--- src/rtl/display_pkg.sv ---
// Purpose : shared display types -- glyph codes, segment patterns, result enum, game-state/turn codes.
// Latency : n/a (package, helper functions are purely combinational).
// Backpress: n/a.
// Contents: glyph_e / SEG_* constants, result_e, dispState_e, GS_* and TURN_* codes, sum-to-glyph helper.
package display_pkg;

  // Game-state and turn codes, kept identical to the game block's shared encoding.
  localparam logic [3:0] GS_IDLE   = 4'd0;
  localparam logic [3:0] GS_DEAL   = 4'd1;
  localparam logic [3:0] GS_PLAYER = 4'd2;
  localparam logic [3:0] GS_DEALER = 4'd3;
  localparam logic [3:0] GS_WIN    = 4'd4;
  localparam logic [3:0] GS_LOSE   = 4'd5;
  localparam logic [3:0] GS_TIE    = 4'd6;

  localparam logic [1:0] TURN_NONE   = 2'd0;
  localparam logic [1:0] TURN_PLAYER = 2'd1;
  localparam logic [1:0] TURN_DEALER = 2'd2;

  typedef enum logic [1:0] {RES_NONE, RES_WIN, RES_LOSE, RES_TIE} result_e;

  typedef enum logic {ST_LIVE, ST_HOLD} dispState_e;

  // Digits occupy codes 0-9 so a decimal value casts straight to its glyph.
  typedef enum logic [4:0] {
    GL_0, GL_1, GL_2, GL_3, GL_4, GL_5, GL_6, GL_7, GL_8, GL_9,
    GL_BLANK, GL_DASH, GL_P, GL_D, GL_U, GL_L, GL_O, GL_T, GL_I
  } glyph_e;

  typedef struct packed {
    glyph_e tens;
    glyph_e ones;
  } glyphPair_t;

  // Active-low segments, bit order {g,f,e,d,c,b,a}.
  localparam logic [6:0] SEG_0     = 7'h40;
  localparam logic [6:0] SEG_1     = 7'h79;
  localparam logic [6:0] SEG_2     = 7'h24;
  localparam logic [6:0] SEG_3     = 7'h30;
  localparam logic [6:0] SEG_4     = 7'h19;
  localparam logic [6:0] SEG_5     = 7'h12;
  localparam logic [6:0] SEG_6     = 7'h02;
  localparam logic [6:0] SEG_7     = 7'h78;
  localparam logic [6:0] SEG_8     = 7'h00;
  localparam logic [6:0] SEG_9     = 7'h10;
  localparam logic [6:0] SEG_BLANK = 7'h7F;
  localparam logic [6:0] SEG_DASH  = 7'h3F;
  localparam logic [6:0] SEG_P     = 7'h0C;
  localparam logic [6:0] SEG_D     = 7'h21;
  localparam logic [6:0] SEG_U     = 7'h41;
  localparam logic [6:0] SEG_L     = 7'h47;
  localparam logic [6:0] SEG_O     = 7'h23;
  localparam logic [6:0] SEG_T     = 7'h07;
  localparam logic [6:0] SEG_I     = 7'h4F;

  function automatic result_e resultOf(input logic [3:0] gs);
    case (gs)
      GS_WIN:  return RES_WIN;
      GS_LOSE: return RES_LOSE;
      GS_TIE:  return RES_TIE;
      default: return RES_NONE;
    endcase
  endfunction

  // Two decimal digits for a 0-31 sum; the tens digit is blanked when zero.
  function automatic glyphPair_t sumGlyphs(input logic [4:0] sum);
    glyphPair_t g;
    if (sum >= 5'd30) begin
      g.tens = GL_3;
      g.ones = glyph_e'(sum - 5'd30);
    end else if (sum >= 5'd20) begin
      g.tens = GL_2;
      g.ones = glyph_e'(sum - 5'd20);
    end else if (sum >= 5'd10) begin
      g.tens = GL_1;
      g.ones = glyph_e'(sum - 5'd10);
    end else begin
      g.tens = GL_BLANK;
      g.ones = glyph_e'(sum);
    end
    return g;
  endfunction

endpackage

--- src/rtl/score_display_if.sv ---
// Purpose : bundles the game-block inputs and the display outputs of score_display.
// Latency : n/a (wires only).
// Backpress: none; all signals are levels.
// Modports: master = game/board side (drives sums/state/turn), slave = score_display.
interface score_display_if;
  logic [4:0] i_playerHandSum;
  logic [4:0] i_dealerHandSum;
  logic [3:0] i_gameState;
  logic [1:0] i_turn;
  logic [6:0] o_hex5, o_hex4, o_hex3, o_hex2, o_hex1, o_hex0;
  logic       o_ledWin, o_ledLose, o_ledTie;
  logic       o_holdActive;
  logic [6:0] o_winCount, o_lossCount;

  modport master (
    output i_playerHandSum, i_dealerHandSum, i_gameState, i_turn,
    input  o_hex5, o_hex4, o_hex3, o_hex2, o_hex1, o_hex0,
    input  o_ledWin, o_ledLose, o_ledTie, o_holdActive, o_winCount, o_lossCount
  );

  modport slave (
    input  i_playerHandSum, i_dealerHandSum, i_gameState, i_turn,
    output o_hex5, o_hex4, o_hex3, o_hex2, o_hex1, o_hex0,
    output o_ledWin, o_ledLose, o_ledTie, o_holdActive, o_winCount, o_lossCount
  );
endinterface

--- src/rtl/segment_encoder.sv ---
// Purpose : glyph code to active-low seven-segment pattern {g,f,e,d,c,b,a}.
// Latency : combinational.
// Backpress: none.
// Ports   : i_glyph (glyph_e), o_seg (7-bit active-low segments).
module segment_encoder
  import display_pkg::*;
(
  input  glyph_e     i_glyph,
  output logic [6:0] o_seg
);
  always_comb begin
    o_seg = SEG_BLANK;
    case (i_glyph)
      GL_0:     o_seg = SEG_0;
      GL_1:     o_seg = SEG_1;
      GL_2:     o_seg = SEG_2;
      GL_3:     o_seg = SEG_3;
      GL_4:     o_seg = SEG_4;
      GL_5:     o_seg = SEG_5;
      GL_6:     o_seg = SEG_6;
      GL_7:     o_seg = SEG_7;
      GL_8:     o_seg = SEG_8;
      GL_9:     o_seg = SEG_9;
      GL_DASH:  o_seg = SEG_DASH;
      GL_P:     o_seg = SEG_P;
      GL_D:     o_seg = SEG_D;
      GL_U:     o_seg = SEG_U;
      GL_L:     o_seg = SEG_L;
      GL_O:     o_seg = SEG_O;
      GL_T:     o_seg = SEG_T;
      GL_I:     o_seg = SEG_I;
      default:  o_seg = SEG_BLANK;
    endcase
  end
endmodule

--- src/rtl/score_display.sv ---
// Purpose : blackjack score display -- live sums/turn, frozen result snapshot with blinking status, tallies.
// Latency : live digits combinational; snapshot, LEDs, o_holdActive and tallies update one clock after a result cycle.
// Backpress: none; inputs are sampled every clock, outputs are levels.
// Ports   : i_clk, i_reset (async, active-high); bus (score_display_if.slave): sums/state/turn in,
//           hex5-4 dealer, hex3-2 player, hex1-0 status, result LEDs, o_holdActive, win/loss tallies out.
// Config  : define SCORE_DISPLAY_DEALER_MASK_EN to show "--" for the dealer sum during the player's turn.
module score_display
  import display_pkg::*;
#(
  parameter int HOLD_CYCLES  = 100000000,
  parameter int BLINK_CYCLES = 12500000
) (
  input  logic           i_clk,
  input  logic           i_reset,
  score_display_if.slave bus
);
  localparam int HOLD_W  = $clog2(HOLD_CYCLES + 1);
  localparam int BLINK_W = $clog2(2 * BLINK_CYCLES);
  localparam logic [HOLD_W-1:0]  HOLD_LOAD  = HOLD_W'(HOLD_CYCLES - 1);
  localparam logic [BLINK_W-1:0] BLINK_HALF = BLINK_W'(BLINK_CYCLES);
  localparam logic [BLINK_W-1:0] BLINK_LAST = BLINK_W'(2 * BLINK_CYCLES - 1);
  localparam logic [6:0]         TALLY_MAX  = 7'd99;

  dispState_e         state;
  logic [4:0]         snapPlayer, snapDealer;
  result_e            snapResult;
  logic [HOLD_W-1:0]  holdCnt;
  logic [BLINK_W-1:0] blinkCnt;
  logic [3:0]         prevGameState;
  logic [6:0]         winCount, lossCount;
  logic               ledWin, ledLose, ledTie, holdActive;

  result_e liveResult;
  logic    resultEntry;
  logic    latchNow;

  assign liveResult  = resultOf(bus.i_gameState);
  // A result only counts (and only re-latches during HOLD) on the cycle it first appears.
  assign resultEntry = (liveResult != RES_NONE) && (bus.i_gameState != prevGameState);
  assign latchNow    = (liveResult != RES_NONE) && ((state == ST_LIVE) || resultEntry);

  always_ff @(posedge i_clk or posedge i_reset) begin
    if (i_reset) begin
      state         <= ST_LIVE;
      snapPlayer    <= '0;
      snapDealer    <= '0;
      snapResult    <= RES_NONE;
      holdCnt       <= '0;
      blinkCnt      <= '0;
      prevGameState <= '0;
      winCount      <= '0;
      lossCount     <= '0;
      ledWin        <= 1'b0;
      ledLose       <= 1'b0;
      ledTie        <= 1'b0;
      holdActive    <= 1'b0;
    end else begin
      prevGameState <= bus.i_gameState;
      if (resultEntry && (liveResult == RES_WIN) && (winCount != TALLY_MAX))
        winCount <= winCount + 7'd1;
      if (resultEntry && (liveResult == RES_LOSE) && (lossCount != TALLY_MAX))
        lossCount <= lossCount + 7'd1;

      if (latchNow) begin
        state      <= ST_HOLD;
        snapPlayer <= bus.i_playerHandSum;
        snapDealer <= bus.i_dealerHandSum;
        snapResult <= liveResult;
        holdCnt    <= HOLD_LOAD;
        blinkCnt   <= '0;
        ledWin     <= (liveResult == RES_WIN);
        ledLose    <= (liveResult == RES_LOSE);
        ledTie     <= (liveResult == RES_TIE);
        holdActive <= 1'b1;
      end else if (state == ST_HOLD) begin
        blinkCnt <= (blinkCnt == BLINK_LAST) ? '0 : blinkCnt + 1'b1;
        if (holdCnt == '0) begin
          state      <= ST_LIVE;
          ledWin     <= 1'b0;
          ledLose    <= 1'b0;
          ledTie     <= 1'b0;
          holdActive <= 1'b0;
        end else begin
          holdCnt <= holdCnt - 1'b1;
        end
      end
    end
  end

  glyphPair_t livePlayerG, liveDealerG, snapPlayerG, snapDealerG;
  logic       blinkOn;
  glyph_e     glyph [6];
  logic [6:0] seg [6];

  assign livePlayerG = sumGlyphs(bus.i_playerHandSum);
  assign liveDealerG = sumGlyphs(bus.i_dealerHandSum);
  assign snapPlayerG = sumGlyphs(snapPlayer);
  assign snapDealerG = sumGlyphs(snapDealer);
  // First half of each blink period shows the glyph, second half is blank.
  assign blinkOn     = (blinkCnt < BLINK_HALF);

  always_comb begin
    for (int i = 0; i < 6; i++) glyph[i] = GL_BLANK;
    if (state == ST_HOLD) begin
      glyph[5] = snapDealerG.tens;
      glyph[4] = snapDealerG.ones;
      glyph[3] = snapPlayerG.tens;
      glyph[2] = snapPlayerG.ones;
      if (blinkOn) begin
        case (snapResult)
          RES_WIN:  begin glyph[1] = GL_U; glyph[0] = GL_P; end
          RES_LOSE: begin glyph[1] = GL_L; glyph[0] = GL_O; end
          RES_TIE:  begin glyph[1] = GL_T; glyph[0] = GL_I; end
          default:  begin glyph[1] = GL_BLANK; glyph[0] = GL_BLANK; end
        endcase
      end
    end else begin
`ifdef SCORE_DISPLAY_DEALER_MASK_EN
      if (bus.i_turn == TURN_PLAYER) begin
        glyph[5] = GL_DASH;
        glyph[4] = GL_DASH;
      end else begin
        glyph[5] = liveDealerG.tens;
        glyph[4] = liveDealerG.ones;
      end
`else
      glyph[5] = liveDealerG.tens;
      glyph[4] = liveDealerG.ones;
`endif
      glyph[3] = livePlayerG.tens;
      glyph[2] = livePlayerG.ones;
      case (bus.i_turn)
        TURN_PLAYER: glyph[1] = GL_P;
        TURN_DEALER: glyph[1] = GL_D;
        default:     glyph[1] = GL_BLANK;
      endcase
    end
  end

  for (genvar k = 0; k < 6; k++) begin : g_digit
    segment_encoder u_enc (.i_glyph(glyph[k]), .o_seg(seg[k]));
  end

  assign bus.o_hex5       = seg[5];
  assign bus.o_hex4       = seg[4];
  assign bus.o_hex3       = seg[3];
  assign bus.o_hex2       = seg[2];
  assign bus.o_hex1       = seg[1];
  assign bus.o_hex0       = seg[0];
  assign bus.o_ledWin     = ledWin;
  assign bus.o_ledLose    = ledLose;
  assign bus.o_ledTie     = ledTie;
  assign bus.o_holdActive = holdActive;
  assign bus.o_winCount   = winCount;
  assign bus.o_lossCount  = lossCount;
endmodule

--- src/flat_wrapper.sv ---
// flat-port wrapper written by rule: the top's interface ports become plain ports
module score_display_flat import display_pkg::*;
#(
  parameter int HOLD_CYCLES  = 100000000,
  parameter int BLINK_CYCLES = 12500000
)
  (i_clk, i_reset, bus_i_playerHandSum, bus_i_dealerHandSum, bus_i_gameState, bus_i_turn, bus_o_hex5, bus_o_hex4, bus_o_hex3, bus_o_hex2, bus_o_hex1, bus_o_hex0, bus_o_ledWin, bus_o_ledLose, bus_o_ledTie, bus_o_holdActive, bus_o_winCount, bus_o_lossCount);
  score_display_if bus_i ();
  input  logic i_clk;
  input  logic i_reset;
  input wire logic [$bits(bus_i.i_playerHandSum)-1:0] bus_i_playerHandSum;
  input wire logic [$bits(bus_i.i_dealerHandSum)-1:0] bus_i_dealerHandSum;
  input wire logic [$bits(bus_i.i_gameState)-1:0] bus_i_gameState;
  input wire logic [$bits(bus_i.i_turn)-1:0] bus_i_turn;
  output wire logic [$bits(bus_i.o_hex5)-1:0] bus_o_hex5;
  output wire logic [$bits(bus_i.o_hex4)-1:0] bus_o_hex4;
  output wire logic [$bits(bus_i.o_hex3)-1:0] bus_o_hex3;
  output wire logic [$bits(bus_i.o_hex2)-1:0] bus_o_hex2;
  output wire logic [$bits(bus_i.o_hex1)-1:0] bus_o_hex1;
  output wire logic [$bits(bus_i.o_hex0)-1:0] bus_o_hex0;
  output wire logic [$bits(bus_i.o_ledWin)-1:0] bus_o_ledWin;
  output wire logic [$bits(bus_i.o_ledLose)-1:0] bus_o_ledLose;
  output wire logic [$bits(bus_i.o_ledTie)-1:0] bus_o_ledTie;
  output wire logic [$bits(bus_i.o_holdActive)-1:0] bus_o_holdActive;
  output wire logic [$bits(bus_i.o_winCount)-1:0] bus_o_winCount;
  output wire logic [$bits(bus_i.o_lossCount)-1:0] bus_o_lossCount;
  assign bus_i.i_playerHandSum = bus_i_playerHandSum;
  assign bus_i.i_dealerHandSum = bus_i_dealerHandSum;
  assign bus_i.i_gameState = bus_i_gameState;
  assign bus_i.i_turn = bus_i_turn;
  assign bus_o_hex5 = bus_i.o_hex5;
  assign bus_o_hex4 = bus_i.o_hex4;
  assign bus_o_hex3 = bus_i.o_hex3;
  assign bus_o_hex2 = bus_i.o_hex2;
  assign bus_o_hex1 = bus_i.o_hex1;
  assign bus_o_hex0 = bus_i.o_hex0;
  assign bus_o_ledWin = bus_i.o_ledWin;
  assign bus_o_ledLose = bus_i.o_ledLose;
  assign bus_o_ledTie = bus_i.o_ledTie;
  assign bus_o_holdActive = bus_i.o_holdActive;
  assign bus_o_winCount = bus_i.o_winCount;
  assign bus_o_lossCount = bus_i.o_lossCount;
  score_display #(.HOLD_CYCLES(HOLD_CYCLES), .BLINK_CYCLES(BLINK_CYCLES)) u_core (.i_clk(i_clk), .i_reset(i_reset), .bus(bus_i));
endmodule
--- config.mk ---
export PLATFORM = ihp-sg13g2
export DESIGN_NAME = score_display_flat
export DESIGN_NICKNAME = d
export VERILOG_FILES = /design/src/rtl/display_pkg.sv /design/src/rtl/score_display_if.sv /design/src/rtl/segment_encoder.sv /design/src/rtl/score_display.sv /design/src/flat_wrapper.sv
export SDC_FILE = /design/constraint.sdc
export NUM_CORES = 1
export LEC_CHECK = 0
export ABC_AREA = 1
export BUFFER_PORTS_ARGS = -buffer_cell sg13g2_buf_1
export CORE_MARGIN = 25
export CORE_UTILIZATION = 58
export DETAILED_ROUTE_END_ITERATION = 6
export PLACE_DENSITY = 0.92
export RECOVER_POWER = 50
export SYNTH_ARGS = -nofsm -noshare
export SYNTH_HDL_FRONTEND = slang
export SYNTH_SLANG_ARGS = --single-unit
--- constraint.sdc ---
create_clock -name i_clk -period 2.3 [get_ports i_clk]
set_input_delay 0 -clock i_clk [delete_from_list [all_inputs] [get_ports i_clk]]
set_output_delay 0 -clock i_clk [all_outputs]
set_load 0.05 [all_outputs]
# Yosys cells after proc, flatten, opt, wreduce, memory -nomap -nowiden
# Memory sizes are Yosys's and may differ from the RTL's.
# Cells that the tools add are included.
dict set report totals {
  output_inout_bits 60
  mem_bits_ro 1344
  wordCells 111
  register_bits 87
  n_memories 6
}
# name words width read_ports rd_ports_with_merged_regs wr line
set mem_list {}
lappend mem_list {{(no name shown)} 32 7 1 0 0 segment_encoder.sv:13} ;# case (i_glyph)
lappend mem_list {{(no name shown)} 32 7 1 0 0 segment_encoder.sv:13}
lappend mem_list {{(no name shown)} 32 7 1 0 0 segment_encoder.sv:13}
lappend mem_list {{(no name shown)} 32 7 1 0 0 segment_encoder.sv:13}
lappend mem_list {{(no name shown)} 32 7 1 0 0 segment_encoder.sv:13}
lappend mem_list {{(no name shown)} 32 7 1 0 0 segment_encoder.sv:13}
dict set report op_classes {
  add_sub_neg 16
  n_eq_ne 16
  n_bitwise 1
  order_cmp 13
  reduce_logical 13
  mux 33
}
# op n
set op_table {}
lappend op_table {{$mux 25} 4}
lappend op_table {{$mux 10} 9}
lappend op_table {{$mux 27} 3}
lappend op_table {{$ge 5x5->1 const B} 8}
lappend op_table {{$sub 5x5->5 const B} 8}
lappend op_table {{$mux 9} 4}
lappend op_table {{$pmux 10 s3} 1}
lappend op_table {{$logic_not 27->1} 1}
lappend op_table {{$sub 27x1->27 const B} 1}
lappend op_table {{$add 25x1->25 const B} 1}
lappend op_table {{$eq 25x25->1 const B} 1}
lappend op_table {{$lt 25x24->1 const B} 1}
lappend op_table {{$ge 5x4->1 const B} 4}
lappend op_table {{$sub 5x4->5 const B} 4}
lappend op_table {{$add 7x1->7 const B} 2}
lappend op_table {{$ne 7x7->1 const B} 2}
lappend op_table {{$eq 4x3->1 const B} 3}
lappend op_table {{$eq 2x2->1 const B} 5}
lappend op_table {{$mux 1} 9}
lappend op_table {{$eq 2x1->1 const B} 3}
lappend op_table {{$logic_and 1x1->1} 6}
lappend op_table {{$pmux 2 s3} 1}
lappend op_table {{$pmux 3 s2} 1}
lappend op_table {{$reduce_bool 2->1} 3}
lappend op_table {{other kinds (6)} 7}

# Longest topological paths before layout
# Gate-level depths: netlist (run 1).
dict set report depth {
  word_depth 8
  depth_mapped 16
}

# Hierarchy
# From an unflattened synthesis (run 1), not the netlist that was laid out.
dict set report unflattened {
  hier_cells 969
  area_unflattened_um2 11871.6
}
# mod seq_area_each_um2 cells_each n_inst area_each_um2
set modules_own_cells {}
lappend modules_own_cells {score_display 4262.0 651 1 9028.4}
lappend modules_own_cells {{segment_encoder (u_core.g_digit[2].u_enc ...)} 0.0 51 4 466.3}
lappend modules_own_cells {{segment_encoder (u_core.g_digit[0].u_enc)} 0.0 56 1 489.9}
lappend modules_own_cells {{segment_encoder (u_core.g_digit[1].u_enc)} 0.0 58 1 488.1}

# Worst setup path before layout (run 1)
# OpenSTA, ideal clock, no wires.
dict set report synth_path {
  path_kind {reg-to-reg}
  from {reg u_core.holdCnt[0]}
  to {reg u_core.holdCnt[2]}
  path_buffers 4
  setup_slack_ns 0.537
  t_arrival_ns 1.643
  setup_ns 0.119
  t_required_ns 2.181
  path_stages_with_launch 17
  path_cell_list {dfrbpq_1 nor2_2 nand4_1 nor3_2 nand4_1 buf_2 nor3_2 nand3_1 buf_2 nor3_2 nand3_1 nand2_2 nand2_1 buf_4 buf_8 nand2_1 nand2_1}
}
dict set report synth_via {
  elab_chain_cells 4
  word_cells_on_any_way 7
}
# element line
set synth_lines {}
lappend synth_lines {{start: declaration} score_display.sv:27} ;# logic [HOLD_W-1:0] holdCnt;
lappend synth_lines {{start signal: assignment} score_display.sv:84} ;# holdCnt <= holdCnt - 1'b1;
lappend synth_lines {{$sub 27x1->27} score_display.sv:84}
lappend synth_lines {{$mux 27} score_display.sv:77} ;# if (holdCnt == '0) begin
lappend synth_lines {{$mux 27} score_display.sv:75} ;# end else if (state == ST_HOLD) begin
lappend synth_lines {{$mux 27} score_display.sv:64} ;# if (latchNow) begin
# Several ways; a longest one is shown, not always the timed one. The select of a mux whose other input is x is not followed.
# A chain may end at the register's enable or synchronous reset.

# Worst setup path in the final report (run 1)
dict set report layout_path {
  from {reg u_core.holdCnt[0]}
  to {reg u_core.holdCnt[24]}
}
# The elaborated chain is that of the path after synthesis.

==> results of run 1 <==
[sequential cells by signal, indices dropped and copies added (netlist names)]
name / flops
u_core.state: 1
u_core.snapDealer: 5
u_core.bus.o_ledTie: 1
u_core.bus.o_ledLose: 1
u_core.bus.o_ledWin: 1
u_core.snapResult: 2
u_core.bus.o_holdActive: 1
u_core.holdCnt: 27
u_core.prevGameState: 4
u_core.blinkCnt: 25
u_core.snapPlayer: 5
u_core.bus.o_lossCount: 7
u_core.bus.o_winCount: 7
[logic make-up (layout without fill, tap and decap cells)]
logic type                after synthesis  after routing  share of synthesized area (%)
xor gates and xnor gates               23             23                          3.609
muxes                                   2              2                         0.3922
buffers and inverters                 123            255                          8.158
DFF                                    87             87                          46.07
and+or+nand+nor                       362            362                          32.54
AOI/OAI and AO/OA                      93             93                          9.159
other                                   1              2                        0.07845
[area by class of cell]
class | instances | area, µm² | share of cell area [%]
inverters | 93 | 506.2 | 4.782
multi-input cells | 480 | 4231 | 39.97
repair buffers | 136 | 1130 | 10.68
flip-flops and latches | 87 | 4262 | 40.26
clock buffers | 17 | 391.9 | 3.702
tie cells | 2 | 14.52 | 0.1371
clock inverters | 9 | 48.99 | 0.4628
[repair_timing]
item | 4_1_cts | 5_1_grt
setup endpoints to repair | 0 | 15
resized for setup | 0 | 1
hold buffers | 15 | 0
setup buffers | 0 | 4
endpoints found under the hold margin | 20 | 0
[placed cells by master, fill, tap and decap left out]
| cell | count |
|---|---|
| a21oi_1 | 41 |
| a21o_1 | 1 |
| buf_1 | 120 |
| nor2b_1 | 11 |
| mux2_1 | 2 |
| buf_4 | 2 |
| nand2_1 | 139 |
| nand2b_1 | 7 |
| and3_1 | 2 |
| nor3_1 | 28 |
| buf_8 | 16 |
| nor3_2 | 3 |
| dlygate4sd3_1 | 15 |
| o21ai_1 | 51 |
| nand3b_1 | 12 |
| xnor2_1 | 22 |
| nand4_1 | 15 |
| xor2_1 | 1 |
| nor2_1 | 74 |
| nor2_2 | 1 |
| nand2_2 | 2 |
| nor4_1 | 6 |
| nand3_1 | 60 |
| dfrbpq_1 | 87 |
| inv_1 | 102 |
| and2_1 | 2 |
| tiehi | 2 |
[report_power, final]
| group | total (mW) | switching (mW) | internal [mW] |
|---|---|---|---|
| Sequential | 2.40 | 0.124 | 2.28 |
| Combinational | 1.21 | 0.905 | 0.309 |
| Clock | 0.929 | 0.393 | 0.536 |
| Total | 4.55 | 1.42 | 3.13 |
[worst min path at each step]
stage                            start                 endpoint  slack [ns]  cells past startpoint
detailed placement  bus_i_gameState[3]  u_core.prevGameState[3]        0.14                      1
CTS                 bus_i_gameState[2]  u_core.prevGameState[2]        0.15                      2
floorplan           bus_i_gameState[0]  u_core.prevGameState[0]        0.03                      0
global placement    bus_i_gameState[3]  u_core.prevGameState[3]        0.13                      1
finish              bus_i_gameState[2]  u_core.prevGameState[2]        0.16                      2
global route        bus_i_gameState[3]  u_core.prevGameState[3]        0.15                      2
[routing by layer]
metal	GRT usage [%]	up-vias	wire length, µm
Metal5	0	-	16
Metal4	0.05757	3	883
Metal3	12.36	176	8150
Metal2	21.07	2319	9483
Metal1	-	2560	-
==> impl_metrics.yaml, run 1 <==
floorplan:
  fp.coreArea_um2: 15690
  rows: 33
  die_width_um: 176.3
  dieHeight_um: 176.3
  num_tap_cells: 0
  start_util_pct: 58.98
  ios: 78
  die_area_um2: 31080
sta:
  slew_violations: 0
  drv_fanout: 1
  maxSlewHeadroom_pct: 87.19
  skew_ns: 0.006790
  worstMarginPinSlew_ns: 0.3212
  fmaxAchievable_ghz: 0.4749
  fin_hold_ws_ns: 0.1643
  fin_tns_setup_ns: 0
  setup_violations: 0
  rsz0062_at_grt: "false"
  finalCritPeriodShare_pct: 91.55
  hold_viol_final: 0
  min_period_ns: 2.106
  timing.final.ws_setup_ns: 0.1945
drt:
  via_per_inst: 6.138
  drt-total-wl_mm: 18.53
  ant_nets: 0
  drt_iter0_drc: 335
  dr.pass1.iters: 4
  vias: 5058
  drc: 0
  routedWlPerCell_um: 22.49
worst_setup_path:
  crit_start: "u_core.holdCnt[0]"
  critPathMaxFanout: 8
  reg2reg_slack_ns: 0.19
  critPathSlowestCell: "dfrbpq_1"
  cp.arrival_ns: 2.32
  crit_type: "reg -> reg"
  slowest_delay_ns: 0.21
  r2r_cells: 14
  path_cells: "nor2_2 -> nand4_1 -> buf_4 -> nor3_2 -> nand4_1 -> nor3_2 -> nand3_1 -> nor3_2 -> nand3_1 -> nand2_2 -> nand2_2 -> buf_1 -> nand2_1 -> nand2_1"
  start_kind: "register"
  cp-end-kind: "register"
  critical_path_required_ns: 2.52
  cp.depth: 14
  endpoint: "u_core.holdCnt[24]"
  worst-path-buf-inv: 2
  rr_startpoint: "u_core.holdCnt[0]"
  crit_top_cell: "nor3_2"
  critical_path.top_delay_family: "simple AND/OR/NAND/NOR gates"
  r2r_end: "u_core.holdCnt[24]"
finish:
  fillers: 742
  fin_area_um2: 10590
  fin_cells: 824
  final_nets: 835
  antenna_cells: 0
  syn2layout_area_growth_pct: 14.41
  drive_gt1_share_pct: 2.913
  final_core_util_pct: 67.48
outcome:
  violations: "max-fanout violations"
  status: "finished, violations left"
cts:
  cts_buffers: 17
  clock_path_buffers: 2
  clk_latency_ns: 0.34
  clkTransAtPathRegs_ns: 0.04
  cts.sinks: 87
  htreeDepth: 4
  cts_tree: "done"
  root_buffer: "buf_4"
synthesis:
  syn_area_per_cell_um2: 13.39
  synth_seq_cells: 87
  synth.top_cell.area_share_pct: 46.07
  syn_inst: 691
  yosysUniqueCellTypes: 27
  netlist_top_cells_area: "dfrbpq_1 46%, nand2_1 11%, nand3_1 5.9%, nor2_1 5.8%, inv_1 5.5%"
  ys_warn_count: 1
  syn_area_um2: 9252
  synth_commonest_cells: "140 x nand2_1, 93 x inv_1, 87 x dfrbpq_1"
  synth.most_common_cell: "nand2_1"
  synth-seq-area-share_pct: 46.07
  ys.flop_type: "dfrbpq_1"
  yosysTopAreaCell: "dfrbpq_1"
power_and_ir_drop:
  power_density_nw_per_um2: 429.6
  leakagePower_nw: 385.7
  power.total_mw: 4.548
  ir_drop_mv: 15.48
placed_design:
  dpl_cell_area_um2: 9861
  dpl.hpwl_mm: 14.41
  finalWeightedCongestion: 0.5863
  portBuffers: 75
  dp_cells: 779
  dpl_worst_slack_ns: 0.1174
grt:
  grt_max_degree: 17
  grtUsageTotal_pct: 8.128
  grt-ovfl-total: 0
  grt_pass1_vias: 4810
  grt_pass1_wl_mm: 29.88
  antenna_found_initial: 0
flow_run:
  cap_violations: 0
min_path:
  hp-class: "in -> reg"
No activity file was read; power rests on OpenSTA's default activity.
==> run 2: changes to the inputs <==
Settings changed: CORE_UTILIZATION 58 to 29, PLACE_DENSITY 0.92 to 0.56.
Clock period 2.3 ns to 2.7 ns, I/O delays scaled along.
==> impl_metrics.yaml, run 2 (same netlist as run 1, synthesis figures left out) <==
sta:
  fmaxAchievable_ghz: 0.4305
  timing.final.ws_setup_ns: 0.3770
  setup_violations: 0
  rsz0062_at_grt: "false"
  worstMarginPinSlew_ns: 0.3098
  drv_fanout: 1
  slew_violations: 0
  min_period_ns: 2.323
  maxSlewHeadroom_pct: 87.64
  skew_ns: 0.008733
  fin_tns_setup_ns: 0
  hold_viol_final: 0
  finalCritPeriodShare_pct: 86.04
worst_setup_path:
  critical_path_required_ns: 2.88
  cp.arrival_ns: 2.50
  rr_startpoint: "u_core.holdCnt[0]"
  crit_start: "u_core.holdCnt[0]"
  cp-end-kind: "register"
  crit_type: "reg -> reg"
  critPathMaxFanout: 7
  start_kind: "register"
power_and_ir_drop:
  ir_drop_mv: 7.827
  p_int_mw: 3.103
  power_density_nw_per_um2: 398.1
  p_clk_share_pct: 29.9
  pwr-share-comb_pct: 23.1
  swShare_pct: 28.43
  leakagePower_nw: 1296
  p_sw_mw: 1.233
  seq_power_share_pct: 47.1
flow_run:
  cap_violations: 0
cts:
  root_buffer: "buf_8"
  clkTransAtPathRegs_ns: 0.03
  clock_path_buffers: 2
  htreeDepth: 4
  cts.sinks: 87
  clk_latency_ns: 0.30
  cts_tree: "done"
  cts_buffers: 17
  cts-resized-gates: 0
placed_design:
  finalWeightedCongestion: 0.5291
  dpl.hpwl_mm: 14.45
  dpl_worst_slack_ns: 0.2218
  portBuffers: 75
floorplan:
  start_util_pct: 29.88
  die_area_um2: 52260
  num_tap_cells: 0
  rows: 46
  die_width_um: 228.6
  dieHeight_um: 228.6
  fp.coreArea_um2: 30960
  ios: 78
grt:
  grt_max_degree: 17
  grtUsageTotal_pct: 4.694
  grt-ovfl-total: 0
  grt_pass1_vias: 4652
  grt_pass1_wl_mm: 28.51
  antenna_found_initial: 0
drt:
  drc: 0
  drt-total-wl_mm: 17.82
  ant_nets: 0
  dr.pass1.iters: 4
  vias: 4570
  drt_iter0_drc: 152
  routedWlPerCell_um: 21.76
  via_per_inst: 5.580
outcome:
  violations: "max-fanout violations"
  status: "finished, violations left"
min_path:
  hp-class: "in -> async"
finish:
  largest_register: "u_core.holdCnt"
  syn2layout_area_growth_pct: 17.75
  drive_gt1_share_pct: 2.808
  largest_register_ff_count: 27
  layout_common_cells: "140 x nand2_1, 116 x buf_1, 102 x inv_1"
  final_nets: 830
  top_regs: "u_core.holdCnt (27), u_core.blinkCnt (25)"
  antenna_cells: 0
  final_common_cell: "nand2_1"
-- run 2: path summary, 6_finish.rpt --
| path | end | cells past startpoint | slack, ns |
|---|---|---|---|
| hold reg to reg | u_core.bus.o_ledTie | 2 | 0.28 |
| hold / removal | u_core.holdCnt[24] | 2 | 0.02 |
| max in group asynchronous | u_core.snapDealer[0] | 5 | 1.93 |
| setup reg to reg | u_core.holdCnt[4] | 14 | 0.38 |
| min in group i_clk | u_core.prevGameState[2] | 2 | 0.21 |
| setup / recovery | u_core.holdCnt[4] | 14 | 0.38 |
-- run 2: cell type report --
| class | count | area [µm²] |
|---|---|---|
| Sequential cell | 87 | 4262 |
| Fill cell | 2085 | 20070 |
| Clock inverter | 9 | 48.99 |
| Timing Repair Buffer | 131 | 1085 |
| Inverter | 93 | 506.2 |
| Tie cell | 2 | 14.52 |
| Multi-Input combinational cell | 480 | 4228 |
| Clock buffer | 17 | 749.3 |
-- run 2: power groups by stage --
stage,sequential [mW],clock [mW],combinational (mW)
finish,2.04,1.29,1.00
global route,2.06,1.37,1.10
CTS,2.04,1.32,1.02
detailed placement,2.06,0,1.01
global placement,2.06,0,1.00
floorplan,2.16,0,0.658
-- run 2: critical path, cell delays in order, from the launching register on --
cell,delay [ns]
dfrbpq_1,0.21
nor2_2,0.10
nand4_1,0.24
nor3_2,0.13
nand4_1,0.13
buf_4,0.11
nor3_2,0.10
nand3_1,0.20
nor3_2,0.14
nand3_1,0.21
nand2_2,0.13
buf_1,0.18
buf_1,0.17
nand3_1,0.10
nand2_1,0.05
-- run 2: per-layer routing --
| metal | track usage (%) | wire, µm | vias to the layer above |
|---|---|---|---|
| Metal1 | - | - | 2546 |
| Metal2 | 11.35 | 9423 | 1970 |
| Metal3 | 7.785 | 8161 | 54 |
| Metal4 | 0 | 234 | 0 |
| Metal5 | 0 | 0 | - |
-- run 2: through the flow --
stage / util, % / instances / hold WS, ns / power [mW] / area [µm²]
final: 35.18 / 819 / 0.01989 / 4.337 / 10890
after CTS: 35.11 / 817 / 0.03224 / 4.386 / 10870
after detailed placement: 31.79 / 777 / 0.1251 / 3.064 / 9845
after global placement: 31.79 / 777 / 0.1219 / 3.062 / 9845
after floorplan: - / 692 / 0.03223 / 2.820 / 9259
after global routing: 35.18 / 819 / 0.04351 / 4.529 / 10890
-- run 2: repair_timing --
action / 4_1_cts / 5_1_grt
endpoints found under the setup margin: 0 / 12
hold buffers: 14 / 0
setup buffers: 0 / 2
endpoints found under the hold margin: 15 / 0
